### src/rtl/stopwatch_counter_pkg.sv
// Shared types and constants for the stopwatch time-keeping core.
// Optional lap/freeze feature is enabled by defining STOPWATCH_LAP_EN.
package stopwatch_counter_pkg;

  localparam int unsigned BCD_W            = 4;
  localparam int unsigned DIGITS           = 4;
  localparam int unsigned CNT_W            = BCD_W * DIGITS;
  localparam int unsigned BCD_MAX          = 9;
  localparam int unsigned TICK_DIV_DEFAULT = 1000000;
  localparam int unsigned PRESC_W_DEFAULT  = 20;

  typedef enum logic [1:0] {
    IDLE  = 2'd0,
    RUN   = 2'd1,
    PAUSE = 2'd2
  } state_t;

  // Displayed time SS.cc, most significant digit first
  typedef struct packed {
    logic [BCD_W-1:0] sec_tens;
    logic [BCD_W-1:0] sec_ones;
    logic [BCD_W-1:0] cs_tens;
    logic [BCD_W-1:0] cs_ones;
  } bcd_count_t;

endpackage

### src/rtl/stopwatch_counter_if.sv
// Control pulses in, time display and status out.
// Lap signals exist only when STOPWATCH_LAP_EN is defined.
interface stopwatch_counter_if;
  import stopwatch_counter_pkg::*;

  logic       start_stop;
  logic       clear;
  bcd_count_t digits;
  logic       running;
  logic       wrapped;
`ifdef STOPWATCH_LAP_EN
  logic       lap;
  logic       lap_active;
`endif

  // Controller side (buttons / test driver)
  modport master (
    output start_stop,
    output clear,
`ifdef STOPWATCH_LAP_EN
    output lap,
    input  lap_active,
`endif
    input  digits,
    input  running,
    input  wrapped
  );

  // Stopwatch core side
  modport slave (
    input  start_stop,
    input  clear,
`ifdef STOPWATCH_LAP_EN
    input  lap,
    output lap_active,
`endif
    output digits,
    output running,
    output wrapped
  );

endinterface

### src/rtl/stopwatch_counter_bcd_digit_inc.sv
// One BCD digit incrementer: adds inc_en, wraps past MAX to 0 and carries out.
module stopwatch_counter_bcd_digit_inc
  import stopwatch_counter_pkg::*;
#(
  parameter int unsigned MAX = BCD_MAX
) (
  input  logic [BCD_W-1:0] digit,
  input  logic             inc_en,
  output logic [BCD_W-1:0] digit_next,
  output logic             carry
);

  logic [BCD_W-1:0] sum;

  stopwatch_counter_csa #(.N(BCD_W)) u_add (
    .a  (digit),
    .b  ('0),
    .ci (inc_en),
    .s  (sum)
  );

  // Roll over at MAX; otherwise take the adder result (digit itself when idle)
  always_comb begin
    carry      = inc_en && (digit == BCD_W'(MAX));
    digit_next = carry ? '0 : sum;
  end

endmodule

### src/rtl/stopwatch_counter_csa.sv
// Shared N-bit adder used for every increment in the stopwatch (a + b + ci).
module stopwatch_counter_csa #(
  parameter int unsigned N = 4
) (
  input  logic [N-1:0] a,
  input  logic [N-1:0] b,
  input  logic         ci,
  output logic [N-1:0] s
);

  // Carry-in enters as a zero-extended operand
  assign s = a + b + N'(ci);

endmodule

### src/rtl/stopwatch_counter.sv
// Run/pause/clear stopwatch core: prescaler makes a 10 ms tick that advances a
// 4-digit BCD count SS.cc. Define STOPWATCH_LAP_EN for the lap/freeze display.
module stopwatch_counter
  import stopwatch_counter_pkg::*;
#(
  parameter int unsigned TICK_DIV = TICK_DIV_DEFAULT,
  parameter int unsigned PRESC_W  = PRESC_W_DEFAULT
) (
  input  logic               clk,
  input  logic               reset,
  stopwatch_counter_if.slave bus
);

  localparam logic [PRESC_W-1:0] TICK_LAST = PRESC_W'(TICK_DIV - 1);

  state_t             state;
  state_t             state_next;
  logic               presc_clr;
  logic               count_clr;
  logic [PRESC_W-1:0] presc;
  logic [PRESC_W-1:0] presc_inc;
  logic [PRESC_W-1:0] presc_next;
  logic               tick;
  logic [CNT_W-1:0]   count;
  logic [CNT_W-1:0]   count_inc;
  logic [CNT_W-1:0]   count_next;
  logic [CNT_W-1:0]   display_next;
  logic [CNT_W-1:0]   digits_q;
  logic [DIGITS-1:0]  carry;
  logic               running_q;
  logic               wrapped_q;
`ifdef STOPWATCH_LAP_EN
  logic [CNT_W-1:0]   capture;
  logic [CNT_W-1:0]   capture_next;
  logic               lap_q;
  logic               lap_next;
`endif

  // State register
  always_ff @(posedge clk or posedge reset) begin
    if (reset) state <= IDLE;
    else       state <= state_next;
  end

  // Next state; clear outranks start_stop outside RUN and is ignored in RUN
  always_comb begin
    state_next = state;
    presc_clr  = 1'b0;
    count_clr  = 1'b0;
    case (state)
      IDLE: begin
        if (bus.clear) begin
          presc_clr = 1'b1;
          count_clr = 1'b1;
        end else if (bus.start_stop) begin
          state_next = RUN;
          presc_clr  = 1'b1;
        end
      end
      RUN: begin
        if (bus.start_stop) state_next = PAUSE;
      end
      PAUSE: begin
        if (bus.clear) begin
          state_next = IDLE;
          presc_clr  = 1'b1;
          count_clr  = 1'b1;
        end else if (bus.start_stop) begin
          state_next = RUN;
        end
      end
      default: state_next = IDLE;
    endcase
  end

  stopwatch_counter_csa #(.N(PRESC_W)) u_presc_add (
    .a  (presc),
    .b  ('0),
    .ci (1'b1),
    .s  (presc_inc)
  );

  assign tick = (state == RUN) && (presc == TICK_LAST);

  // Ripple the tick through the four digits, least significant first
  for (genvar i = 0; i < DIGITS; i++) begin : g_digit
    logic inc_en;
    if (i == 0) begin : g_lsd
      assign inc_en = tick;
    end else begin : g_carry
      assign inc_en = carry[i-1];
    end
    stopwatch_counter_bcd_digit_inc #(.MAX(BCD_MAX)) u_digit (
      .digit      (count[i*BCD_W +: BCD_W]),
      .inc_en     (inc_en),
      .digit_next (count_inc[i*BCD_W +: BCD_W]),
      .carry      (carry[i])
    );
  end

  // Datapath next values: prescaler holds outside RUN so a pause keeps the partial period
  always_comb begin
    presc_next = presc;
    if (presc_clr)          presc_next = '0;
    else if (tick)          presc_next = '0;
    else if (state == RUN)  presc_next = presc_inc;
    count_next = count_clr ? '0 : count_inc;
`ifdef STOPWATCH_LAP_EN
    lap_next     = lap_q;
    capture_next = capture;
    if (count_clr) begin
      lap_next = 1'b0;
    end else if ((state == RUN) && bus.lap) begin
      if (!lap_q) begin
        lap_next     = 1'b1;
        capture_next = count;
      end else begin
        lap_next = 1'b0;
      end
    end
    display_next = lap_next ? capture_next : count_next;
`else
    display_next = count_next;
`endif
  end

  // Datapath and output registers
  always_ff @(posedge clk or posedge reset) begin
    if (reset) begin
      presc     <= '0;
      count     <= '0;
      digits_q  <= '0;
      running_q <= 1'b0;
      wrapped_q <= 1'b0;
`ifdef STOPWATCH_LAP_EN
      capture   <= '0;
      lap_q     <= 1'b0;
`endif
    end else begin
      presc     <= presc_next;
      count     <= count_next;
      digits_q  <= display_next;
      running_q <= (state_next == RUN);
      wrapped_q <= carry[DIGITS-1];
`ifdef STOPWATCH_LAP_EN
      capture   <= capture_next;
      lap_q     <= lap_next;
`endif
    end
  end

  assign bus.digits  = digits_q;
  assign bus.running = running_q;
  assign bus.wrapped = wrapped_q;
`ifdef STOPWATCH_LAP_EN
  assign bus.lap_active = lap_q;
`endif

endmodule
### src/flat_wrapper.sv
// flat-port wrapper written by rule: the top's interface ports become plain ports
module stopwatch_counter_flat import stopwatch_counter_pkg::*;
#(
  parameter int unsigned TICK_DIV = TICK_DIV_DEFAULT,
  parameter int unsigned PRESC_W  = PRESC_W_DEFAULT
)
  (clk, reset, bus_start_stop, bus_clear, bus_digits, bus_running, bus_wrapped);
  stopwatch_counter_if bus_i ();
  input  logic clk;
  input  logic reset;
  input wire logic [$bits(bus_i.start_stop)-1:0] bus_start_stop;
  input wire logic [$bits(bus_i.clear)-1:0] bus_clear;
  output wire logic [$bits(bus_i.digits)-1:0] bus_digits;
  output wire logic [$bits(bus_i.running)-1:0] bus_running;
  output wire logic [$bits(bus_i.wrapped)-1:0] bus_wrapped;
  assign bus_i.start_stop = bus_start_stop;
  assign bus_i.clear = bus_clear;
  assign bus_digits = bus_i.digits;
  assign bus_running = bus_i.running;
  assign bus_wrapped = bus_i.wrapped;
  stopwatch_counter #(.TICK_DIV(TICK_DIV), .PRESC_W(PRESC_W)) u_core (.clk(clk), .reset(reset), .bus(bus_i));
endmodule
### config.mk
export PLATFORM = asap7
export DESIGN_NAME = stopwatch_counter_flat
export DESIGN_NICKNAME = d
export VERILOG_FILES = /design/src/rtl/stopwatch_counter_pkg.sv /design/src/rtl/stopwatch_counter_if.sv /design/src/rtl/stopwatch_counter_bcd_digit_inc.sv /design/src/rtl/stopwatch_counter_csa.sv /design/src/rtl/stopwatch_counter.sv /design/src/flat_wrapper.sv
export SDC_FILE = /design/constraint.sdc
export NUM_CORES = 1
export LEC_CHECK = 0
export BUFFER_PORTS_ARGS = -buffer_cell BUFx3_ASAP7_75t_R
export CORE_MARGIN = 1
export CORE_UTILIZATION = 55
export CORNER = TC
export CTS_CLUSTER_DIAMETER = 20
export CTS_CLUSTER_SIZE = 10
export DETAILED_ROUTE_END_ITERATION = 6
export GPL_ROUTABILITY_DRIVEN = 0
export PLACE_DENSITY_LB_ADDON = 0.3
export REMOVE_ABC_BUFFERS = 1
export SYNTH_ARGS = -nofsm -noshare
export SYNTH_HDL_FRONTEND = slang
export SYNTH_SLANG_ARGS = --single-unit
### constraint.sdc
# times in ps, capacitances in fF
create_clock -name clk -period 570 [get_ports clk]
set_input_delay 28.5 -clock clk [delete_from_list [all_inputs] [get_ports clk]]
set_output_delay 28.5 -clock clk [all_outputs]
set_load 10 [all_outputs]
Word level (Yosys, flattened, before mapping)
Index checks and enable logic that the tools add are counted. W data, S select, Z words.

Output and inout bits: 18. Register bits: 40. Word-level logic and storage cells: 44.

Muxes and demuxes: 18. Eq/ne operators: 8. Reductions and logical operators: 8. Add/sub/neg operators: 5.

Operators by type and width (number): $mux W20 (3); $add A20 B1 Y20 const B (1); $eq A20 B20 Y1 const B (1); $add A4 B1 Y4 (4); $eq A4 B4 Y1 const B (4); $mux W16 (1); $mux W4 (4); $mux W2 (4); $pmux W2 S3 (1); $logic_and A1 B1 Y1 (5); $eq A2 B1 Y1 const B (2); $mux W1 (4); $reduce_bool A3 Y1 (1); $eq A2 B2 Y1 const B (1); $logic_not A2 Y1 (1); $pmux W1 S2 (1); $reduce_or A2 Y1 (1).

Longest topological paths before layout
Gate-level depths: netlist of the first run.

Word-level depth: 8. Mapped depth: 7.

Modules after synthesis
A second synthesis of the first run with hierarchy kept.

Cells, all modules: 410. Area, all modules: 54.354 um^2.

Modules (own cells, without submodules): stopwatch_counter (cells an instance 187, sequential area each 14.784 um^2, area an instance 26.492 um^2, times used 1); stopwatch_counter_csa (u_core.u_presc_add) (cells an instance 135, sequential area each 0.000 um^2, area an instance 16.082 um^2, times used 1); stopwatch_counter_csa (u_core.g_digit[0].u_digit.u_add ...) (cells an instance 12, sequential area each 0.000 um^2, area an instance 1.502 um^2, times used 4); stopwatch_counter_bcd_digit_inc (cells an instance 10, sequential area each 0.000 um^2, area an instance 1.443 um^2, times used 4).

Worst setup path after synthesis of the first run
OpenSTA, ideal clock, no wires.

Path type: register to register. Start: register u_core.count[2]. End: register u_core.count[15]. Data arrival time: 333.7 ps. Path buffers: 1. Setup time: 8.5 ps. Clock period less this slack: 342.2 ps. Cell stages (with the launch flop): 7. Slack: 227.8 ps. Required time: 561.5 ps. Path through: DFFASRHQNx1 INVx1 OR3x1 OR5x1 BUFx3 OR5x1 OA211x2.

Cells in the longest elaborated chain, start to end: 7. Elaborated cells between the ends (all ways): 8. Those cells by class: add/sub (1); eq/ne (1); mux (2); reduce/logical (4).

Ends and longest elaborated chain: start, declared (line stopwatch_counter.sv:24) `logic [CNT_W-1:0] count;`; start signal, assigned (line stopwatch_counter.sv:141) `count <= count_next;`; $eq A4 B4 Y1 (*) (line stopwatch_counter_bcd_digit_inc.sv:24) `carry = inc_en && (digit == BCD_W'(MAX));`; $logic_and A1 B1 Y1 (*) (3 in a row) (line stopwatch_counter_bcd_digit_inc.sv:24); $add A4 B1 Y4 or $logic_and A1 B1 Y1 (tied branches) (line stopwatch_counter_csa.sv:12, stopwatch_counter_bcd_digit_inc.sv:24); $mux W4 (*) (line stopwatch_counter_bcd_digit_inc.sv:25) `digit_next = carry ? '0 : sum;`; $mux W16 (*) (line stopwatch_counter.sv:107) `count_next = count_clr ? '0 : count_inc;`; via u_core.count_next[15] (line stopwatch_counter.sv:26) `logic [CNT_W-1:0] count_next;`.

The timed path passes the listed nets; every way through them passes the cells marked *. A chain may end at the register's enable or synchronous reset.

Worst setup path in the final report of the first run
Start: register u_core.state[0]. End: register u_core.count[15].

Cells in the longest elaborated chain, start to end: 8. Elaborated cells between the ends (all ways): 13. Those cells by class: add/sub (1); eq/ne (2); mux (3); reduce/logical (7).

Ends and longest elaborated chain: start, declared (line stopwatch_counter.sv:16) `state_t state;`; start signal, assigned (line stopwatch_counter.sv:42) `else state <= state_next;`; $eq A2 B1 Y1 (line stopwatch_counter.sv:83) `assign tick = (state == RUN) && (presc == TICK_LAST);`; $logic_and A1 B1 Y1 (line stopwatch_counter.sv:83); $logic_and A1 B1 Y1 (3 in a row) (line stopwatch_counter_bcd_digit_inc.sv:24); $add A4 B1 Y4 or $logic_and A1 B1 Y1 (tied branches) (line stopwatch_counter_csa.sv:12, stopwatch_counter_bcd_digit_inc.sv:24); $mux W4 (line stopwatch_counter_bcd_digit_inc.sv:25); $mux W16 (*) (line stopwatch_counter.sv:107); via u_core.count_next[15] (line stopwatch_counter.sv:26).

Marked as above.

==> results of run 1 <==
-- routing by layer --
metal  vias up  part of all wire  track usage
M7           -                 0            0
M6           0                 0            0
M5           0             0.022       0.0199
M4          14             0.086       0.0219
M3         132              0.53        0.173
M2        1487              0.36        0.186
M1        1002                 -            -
-- power groups by stage --
stage          clock [µW]  sequential [µW]  combinational [µW]
2_1_floorplan           0             48.8                12.9
3_3_place_gp            0             49.0                15.8
3_5_place_dp            0             49.1                15.8
4_1_cts              45.9             47.4                16.0
5_1_grt              47.8             47.5                17.1
6_report             45.3             47.4                16.1
-- worst paths after layout --
check                                   end  cells after the start
max                        u_core.count[15]                      4
min                        u_core.count[11]                      3
max reg2reg                u_core.count[15]                      4
min reg2reg                 u_core.count[8]                      1
max in group asynchronous  u_core.presc[10]                      3
min in group clk            u_core.count[3]                      3
-- area by class of cell --
class	instances	area, µm²
multi-input combinational	175	18.6
fill	355	22.1
tap	58	1.69
tie	39	1.71
timing repair buffer	23	2.00
clock buffer	8	0.714
sequential	39	14.8
inverter	32	1.40
-- registers in the layout, summed over array words and instances (netlist names) --
| signal | count |
|---|---|
| u_core.count | 16 |
| u_core.presc | 20 |
| u_core.state | 2 |
| u_core.bus.wrapped | 1 |
-- worst max-delay path: cells and delay by family, from the launching register on --
kind	cells	cell delay [ps]
compound gates	1	37
flops	1	106
simple gates	3	233
-- cell usage in the layout (no fill, tap or decap), types with 5 or more instances in the layout --
master,netlist,layout
NOR2x1,7,7
OR4x1,11,11
BUFx2,9,8
OA211x2,6,6
OAI21x1,10,10
NAND2x1,15,15
AND2x2,15,15
DFFASRHQNx1,39,39
OA21x2,6,6
INVx1,32,32
AND4x1,9,9
AND5x1,5,5
OR3x1,19,19
OR5x1,8,8
TIEHIx1,1,39
AND3x1,19,19
BUFx3,4,22
AO21x1,17,17
-- metrics by stage --
stage	utilization	cells	hold slack (ps)
global route	0.649	374	2.03
floorplan	-	285	36.4
finish	0.649	374	2.09
detailed placement	0.637	365	55.7
CTS	0.649	374	3.12
global placement	0.637	365	55.6
-- cell families (layout without fill, tap and decap cells) --
kind of cell | count (synthesis) | after routing | synth area share
AO/OA/AOI/OAI | 56 | 56 | 0.193
XOR/XNOR | 5 | 5 | 0.0223
buffers and inverters | 46 | 63 | 0.0709
flip-flops | 39 | 39 | 0.411
other | 1 | 39 | 0.00122
AND/OR/NAND/NOR | 114 | 114 | 0.302
-- timing repair --
action,in CTS,in global routing
hold endpoints to repair,1,0
resized for setup,0,0
hold buffers,1,0
==> impl_metrics.toml, run 1 <==
[synth]
yosysSeqAreaShare = 0.411
syn_inst = 261
synth_largest_area_cell = "DFFASRHQNx1"
syn_area_um2 = 36.0
ys.flop_type = "DFFASRHQNx1"
ys_seq_elements = 39
yosysUniqueCellTypes = 31
ys_warn_count = 1
ys_async_sr_fraction = 1.00
synth_top_cell_area_share = 0.411
ys_top_cells_by_area = "DFFASRHQNx1 41%, AND3x1 4.6%, OR3x1 4.6%"
yosysMostFrequentCell = "DFFASRHQNx1"
synth_common_cells = "39 x DFFASRHQNx1, 32 x INVx1, 19 x AND3x1, 19 x OR3x1, 17 x AO21x1"
syn_avg_cell_area_um2 = 0.138

[place]
pre_cts_slack_ps = 193
placed_area_um2 = 40.1
io_buffers = 21
dpl.hpwl_um = 466

[worst_setup_path]
worstReg2RegStart = "u_core.state[0]"
arrival_ps = 435
worst-path-max-fanout = 22
timing.reg2reg.setup_slack_ps = 186
crit_top_cell = "OR5x1"
startpoint = "u_core.state[0]"
slowest_stage = "OR5x1"
critPathLaunchType = "flop"
crit_required_ps = 621
critPathMaxStageDelay_ps = 110
cp_cell_sequence = "OR5x1 > OR5x1 > OR5x1 > OA211x2"
critPathCaptureType = "flop"
crit_type = "flop to flop"

[pwr]
powerDensity_mw_per_mm2 = 2660
p_sw_uw = 38.9
finalPower_uw = 109
p_clk_frac = 0.416
p_sw_frac = 0.358
comb_power_share = 0.148
vdd_drop_max_mv = 0.838
p_int_uw = 69.8
leakage_uw = 0.0295
seq_power_share = 0.436

[cts]
post-cts-setup-buffers = 0
path_clk_slew_ps = 37
tritoncts = "built"
cts.path.max_buffers = 2
cts_sinks = 39
cts-root-buf = "BUFx2"
numCtsBuffers = 5
clk_latency_ps = 53
htreeDepth = 2

[final_layout]
nets = 319
drive_above_1_share = 0.231
antennaDiodeCount = 0
postLayoutCellArea_um2 = 40.9
areaGrowthSynthToFinish_pct = 13.7

[sta]
post-route-period-util = 0.673
rsz0062_at_grt = "false"
max_freq_mhz = 2610
slew_violations = 0
fin_skew_ps = 5.80
finalWorstSetupSlack_ps = 186
setup_violations = 0
relSlewSlack = 0.433
final.min_clock_period_ps = 384
final_hold_viol_count = 0
tns_ps = 0
tightest_slew_ps = 181

[routing]
wl_m3_um = 338
drc_errors = 0
wl_um = 643
drtAntennaViolNets = 0
wl_m4_um = 55
wl_m2_um = 234
drt-pass1-iter-count = 4
vias = 2635
wl_per_cell_um = 1.72
dr.first_iter.drc_count = 114
vias_per_cell = 7.05

[global_routing]
grt_pass1_wl_um = 1100
grt_pass1_vias = 2444
grt_util_all_layers = 0.0823
grt_overflow_total = 0
grt_max_degree = 40

[floorplan]
fp.dieH_um = 10.1
initial_core_util = 0.571
ioPinCount = 22
die-area_um2 = 102
rows = 29
fp.coreArea_um2 = 63.0
die_x_um = 10.1

[status]
status = "finished clean"

[worst_hold_path]
worstHoldPathType = "input port to async pin"

[job]
cap_violations = 0
No activity file was read; power rests on OpenSTA's default activity.
==> inputs of run 2 (changes only) <==
- ABC_AREA: default -> 1
- clock period: 570 -> 380 ps (I/O delays scaled with it)
==> impl_metrics.toml, run 2 <==
[status]
status = "finished clean"

[sta]
slew_violations = 0
max_freq_mhz = 2960
final.min_clock_period_ps = 338
tightest_slew_ps = 148
relSlewSlack = 0.536
tns_ps = 0
setup_violations = 0
post-route-period-util = 0.890
final_hold_viol_count = 0
rsz0062_at_grt = "false"
fin_skew_ps = 6.13

[routing]
wl_um = 661
drt-pass1-iter-count = 4
dr.first_iter.drc_count = 41
drc_errors = 0
vias_per_cell = 6.15
wl_per_cell_um = 1.51
drtAntennaViolNets = 0
vias = 2689

[pwr]
p_int_uw = 111
leakage_uw = 0.0331
powerDensity_mw_per_mm2 = 3870
seq_power_share = 0.392
p_sw_frac = 0.379
finalPower_uw = 179
comb_power_share = 0.195
p_sw_uw = 67.9
p_clk_frac = 0.413
vdd_drop_max_mv = 1.47

[global_routing]
grt_pass1_wl_um = 1160
grt_overflow_total = 0
grt_max_degree = 23
grt_pass1_vias = 2647
grt_util_all_layers = 0.0795

[final_layout]
areaGrowthSynthToFinish_pct = 16.4
top_regs = "u_core.presc: 20 flops, u_core.count: 16 flops, u_core.state: 2 flops"
most-common-layout-cells = "53 x INVx1, 39 x DFFASRHQNx1, 39 x TIEHIx1, 31 x NOR2x1, 31 x NAND2x1"
fill_cells = 382
antennaDiodeCount = 0
largest-register = "u_core.presc"
nets = 378
largest_reg_flops = 20
mostFrequentLayoutCell = "INVx1"
drive_above_1_share = 0.229

[worst_setup_path]
regToRegEndpoint = "u_core.presc[9]"
timing.reg2reg.setup_slack_ps = 42
worstReg2RegStart = "u_core.state[0]"
critPathLaunchType = "flop"
reg2regPathDepth = 9
endpoint = "u_core.presc[9]"
crit_type = "flop to flop"
arrival_ps = 375
worst-path-max-fanout = 13
startpoint = "u_core.state[0]"
crit_required_ps = 417
critPathCaptureType = "flop"

[synth]
synth_top_cell_area_share = 0.372
yosysSeqAreaShare = 0.372
synth_common_cells = "53 x INVx1, 39 x DFFASRHQNx1, 31 x NAND2x1, 31 x NOR2x1, 20 x AND3x1"
ys.flop_type = "DFFASRHQNx1"
syn_area_um2 = 39.7
yosysMostFrequentCell = "INVx1"
ys_warn_count = 1
ys_seq_elements = 39
ys_top_cells_by_area = "DFFASRHQNx1 37%, NAND2x1 6.8%, NOR2x1 6.8%"
yosysUniqueCellTypes = 32
syn_avg_cell_area_um2 = 0.132
ys_async_sr_fraction = 1.00
synth_largest_area_cell = "DFFASRHQNx1"
syn_inst = 302

[place]
io_buffers = 21
dpl.hpwl_um = 532

[cts]
cts-root-buf = "BUFx2"
tritoncts = "built"
cts_resized = 0
cts_sinks = 39
clk_latency_ps = 55
path_clk_slew_ps = 39
cts.path.max_buffers = 2
numCtsBuffers = 5
htreeDepth = 2

[floorplan]
fp.dieH_um = 10.5
die-area_um2 = 110
die_x_um = 10.5
initial_core_util = 0.563
rows = 31
ioPinCount = 22
fp.coreArea_um2 = 70.5

[job]
cap_violations = 0

[worst_hold_path]
worstHoldPathType = "input port to async pin"
## run 2: cell count changes after synthesis, sizes merged, moves of 12 or more
cell,delta
NAND2,+22
NAND3,+15
INV,+29
BUF,-12
NOR2,+32
OR3,-14
## run 2: what timing repair did
| item | CTS | global route |
|---|---|---|
| hold endpoints to repair | 19 | 0 |
| setup buffers | 0 | 0 |
| hold buffers | 6 | 0 |
## run 2: cells by family after synthesis
logic type,synth area share
other,0.00110
and+or+nand+nor,0.421
AOI/OAI and AO/OA,0.120
DFF,0.372
xor gates and xnor gates,0.00808
buffers and inverters,0.0771
## run 2: layout make-up
class / count / area, µm² / area share
Clock buffer: 7 / 0.744 / 0.0161
Clock inverter: 1 / 0.0729 / 0.00158
Inverter: 61 / 2.84 / 0.0615
Multi-Input combinational cell: 199 / 21.8 / 0.472
Sequential cell: 39 / 14.8 / 0.320
Tap cell: 62 / 1.81 / 0.0391
Tie cell: 39 / 1.71 / 0.0369
Timing Repair Buffer: 29 / 2.45 / 0.0530
## run 2: worst min-delay path by stage
stage | start | slack, ps | end
after CTS | reset | 11 | u_core.count[8]
after global placement | bus_start_stop | 34 | u_core.state[0]
after floorplan | bus_start_stop | 15 | u_core.state[0]
after detailed placement | bus_start_stop | 34 | u_core.state[0]
after global routing | bus_clear | 12 | u_core.state[1]
final | reset | 9 | u_core.count[15]
## run 2: stage by stage
| step | setup WS [ps] | cell area (µm²) | std cells | hold WS (ps) | util |
|---|---|---|---|---|---|
| floorplan | 46.1 | 41.2 | 338 | 15.4 | - |
| finish | 41.8 | 46.2 | 437 | 9.27 | 0.656 |
| global route | 33.5 | 46.2 | 437 | 11.9 | 0.656 |
| global placement | 55.6 | 45.0 | 423 | 33.7 | 0.638 |
| detailed placement | 53.3 | 45.0 | 423 | 33.7 | 0.638 |
| CTS | 45.5 | 46.2 | 437 | 11.1 | 0.656 |
## run 2: power groups by stage
stage               clock [µW]  combinational [µW]  sequential, µW
floorplan                    0                27.8            72.7
global placement             0                33.2            72.7
detailed placement           0                33.5            72.8
CTS                       75.0                34.8            70.2
global route              79.3                36.8            70.2
finish                    73.9                34.9            70.2
## run 2: layer usage
layer / global-route usage / wire (µm) / up-vias
M1: - / - / 1070
M2: 0.164 / 237 / 1484
M3: 0.181 / 365 / 119
M4: 0.0187 / 44 / 16
M5: 0.0187 / 14 / 0
M6: 0 / 0 / 0
M7: 0 / 0 / -
## run 2: critical path, cell delays in order (launching register included)
cell and delay, ps:
DFFASRHQNx1 84, AND2x2 34, NAND2x1 16, NAND2x2 24, NOR2x2 31, INVx3 31
AND3x4 37, AND3x4 27, AO21x1 24, NOR2x1 10
==> inputs of run 3 (changes only) <==
- clock period: 380 -> 366 ps (I/O delays scaled with it)
==> impl_metrics.toml, run 3 (synthesized netlist as in run 2, its figures left out) <==
[cts]
cts_resized = 0
cts.path.max_buffers = 2
cts_sinks = 39
numCtsBuffers = 5
clk_latency_ps = 54
path_clk_slew_ps = 36
tritoncts = "built"
cts-root-buf = "BUFx2"
htreeDepth = 2

[routing]
drc_errors = 0
wl_um = 655
vias = 2689
dr.first_iter.drc_count = 53
vias_per_cell = 6.10
maxUsedRoutingLayer = "M5"
drtAntennaViolNets = 0
wl_per_cell_um = 1.49
wl_m4_um = 41
wl_m2_um = 254
drt-pass1-iter-count = 3
wl_m3_um = 345

[final_layout]
antennaDiodeCount = 0
nets = 382
drive_above_1_share = 0.237
mostFrequentLayoutCell = "INVx1"
final_util = 0.659
largest-register = "u_core.presc"
top_regs = "u_core.presc: 20 flops, u_core.count: 16 flops, u_core.state: 2 flops"
most-common-layout-cells = "53 x INVx1, 39 x DFFASRHQNx1, 39 x TIEHIx1, 31 x NOR2x1, 31 x NAND2x1"
areaGrowthSynthToFinish_pct = 17.0
largest_reg_flops = 20

[worst_setup_path]
critPathCaptureType = "flop"
crit_buf_inv = 1
worst-path-max-fanout = 9
slowest_stage = "DFFASRHQNx1"
critPathMaxStageDelay_ps = 80
arrival_ps = 365
critPathLaunchType = "flop"
crit_required_ps = 405
crit_type = "flop to flop"
cp_cell_sequence = "NOR2x2 > NAND2x2 > NOR2x2 > NAND2x2 > NOR2x2 > NAND2x2 > NOR2x2 > NAND2x2 > INVx3 > NAND2x1 > AND3x2"
cp_top_family = "simple AND/OR/NAND/NOR gates"

[sta]
tns_ps = 0
relSlewSlack = 0.632
tightest_slew_ps = 118
slew_violations = 0
final.min_clock_period_ps = 326
post-route-period-util = 0.891
setup_violations = 0
max_freq_mhz = 3070
final_hold_viol_count = 0
fin_skew_ps = 5.08
rsz0062_at_grt = "false"
finalWorstSetupSlack_ps = 39.9
hold_slack_ps = 13.7

[pwr]
powerDensity_mw_per_mm2 = 3920
leakage_uw = 0.0334
vdd_drop_max_mv = 1.25

[floorplan]
fp.coreArea_um2 = 70.5
die_x_um = 10.5
initial_core_util = 0.563
ioPinCount = 22
fp.dieH_um = 10.5
die-area_um2 = 110
rows = 31

[global_routing]
grt_pass1_vias = 2512
grt_overflow_total = 0
grt_util_all_layers = 0.0777
grt_pass1_wl_um = 1120
grt_max_degree = 40

[worst_hold_path]
worstHoldPathType = "input port to flop"

[place]
io_buffers = 21
dpl.hpwl_um = 521
pre_cts_slack_ps = 45.6

[status]
status = "finished clean"

[job]
cap_violations = 0
[run 3: changes by cell type in the layout (fill, tap and decap cells not counted), sizes merged]
cell,previous run,this run
INV,62,61
BUF,36,41
[run 3: per-layer routing]
metal	GRT usage	up-vias
M1	-	1078
M2	0.174	1481
M3	0.166	114
M4	0.0184	16
M5	0.0172	0
M6	0	0
M7	0	-
[run 3: path summary, 6_finish.rpt]
kind / from / to / slack [ps] / cells after the start
setup reg to reg: u_core.presc[0] / u_core.count[6] / 40 / 11
hold reg to reg: u_core.presc[3] / u_core.presc[3] / 66 / 1
hold / removal: bus_clear / u_core.state[1] / 14 / 5
max in group asynchronous: reset / u_core.presc[1] / 319 / 4
setup / recovery: u_core.presc[0] / u_core.count[6] / 40 / 11
min in group asynchronous: reset / u_core.count[13] / 14 / 4
[run 3: cell type report]
class,count,area [µm²]
inverters,61,2.84
well taps,62,1.81
fillers,363,24.0
multi-input cells,199,21.8
clock buffers,8,0.714
tie cells,39,1.71
flip-flops and latches,39,14.8
repair buffers,33,2.80
[run 3: power by group]
| part | switching [µW] | internal, µW | total [µW] |
|---|---|---|---|
| clock | 40.3 | 30.6 | 70.9 |
| combinational | 27.3 | 11.0 | 38.3 |
| sequential | 2.41 | 70.6 | 73.0 |
| total | 70.0 | 112 | 182 |
[run 3: worst min-delay path, delay by kind of cell]
kind / cells / cell delay, ps
simple gates: 1 / 16
buf+inv: 3 / 46
compound gates: 1 / 8
[run 3: through the flow]
step           instance area (µm²)  power [µW]  std cells
2_1_floorplan                 41.2         104        338
4_1_cts                       46.5         183        441
3_3_place_gp                  45.3         112        427
3_5_place_dp                  45.3         113        427
5_1_grt                       46.5         189        441
6_report                      46.5         182        441
[run 3: what timing repair did]
action | 4_1_cts | 5_1_grt
setup endpoints to repair | 0 | 0
endpoints found under the hold margin | 7 | 0
hold buffers | 6 | 0
setup buffers | 0 | 0
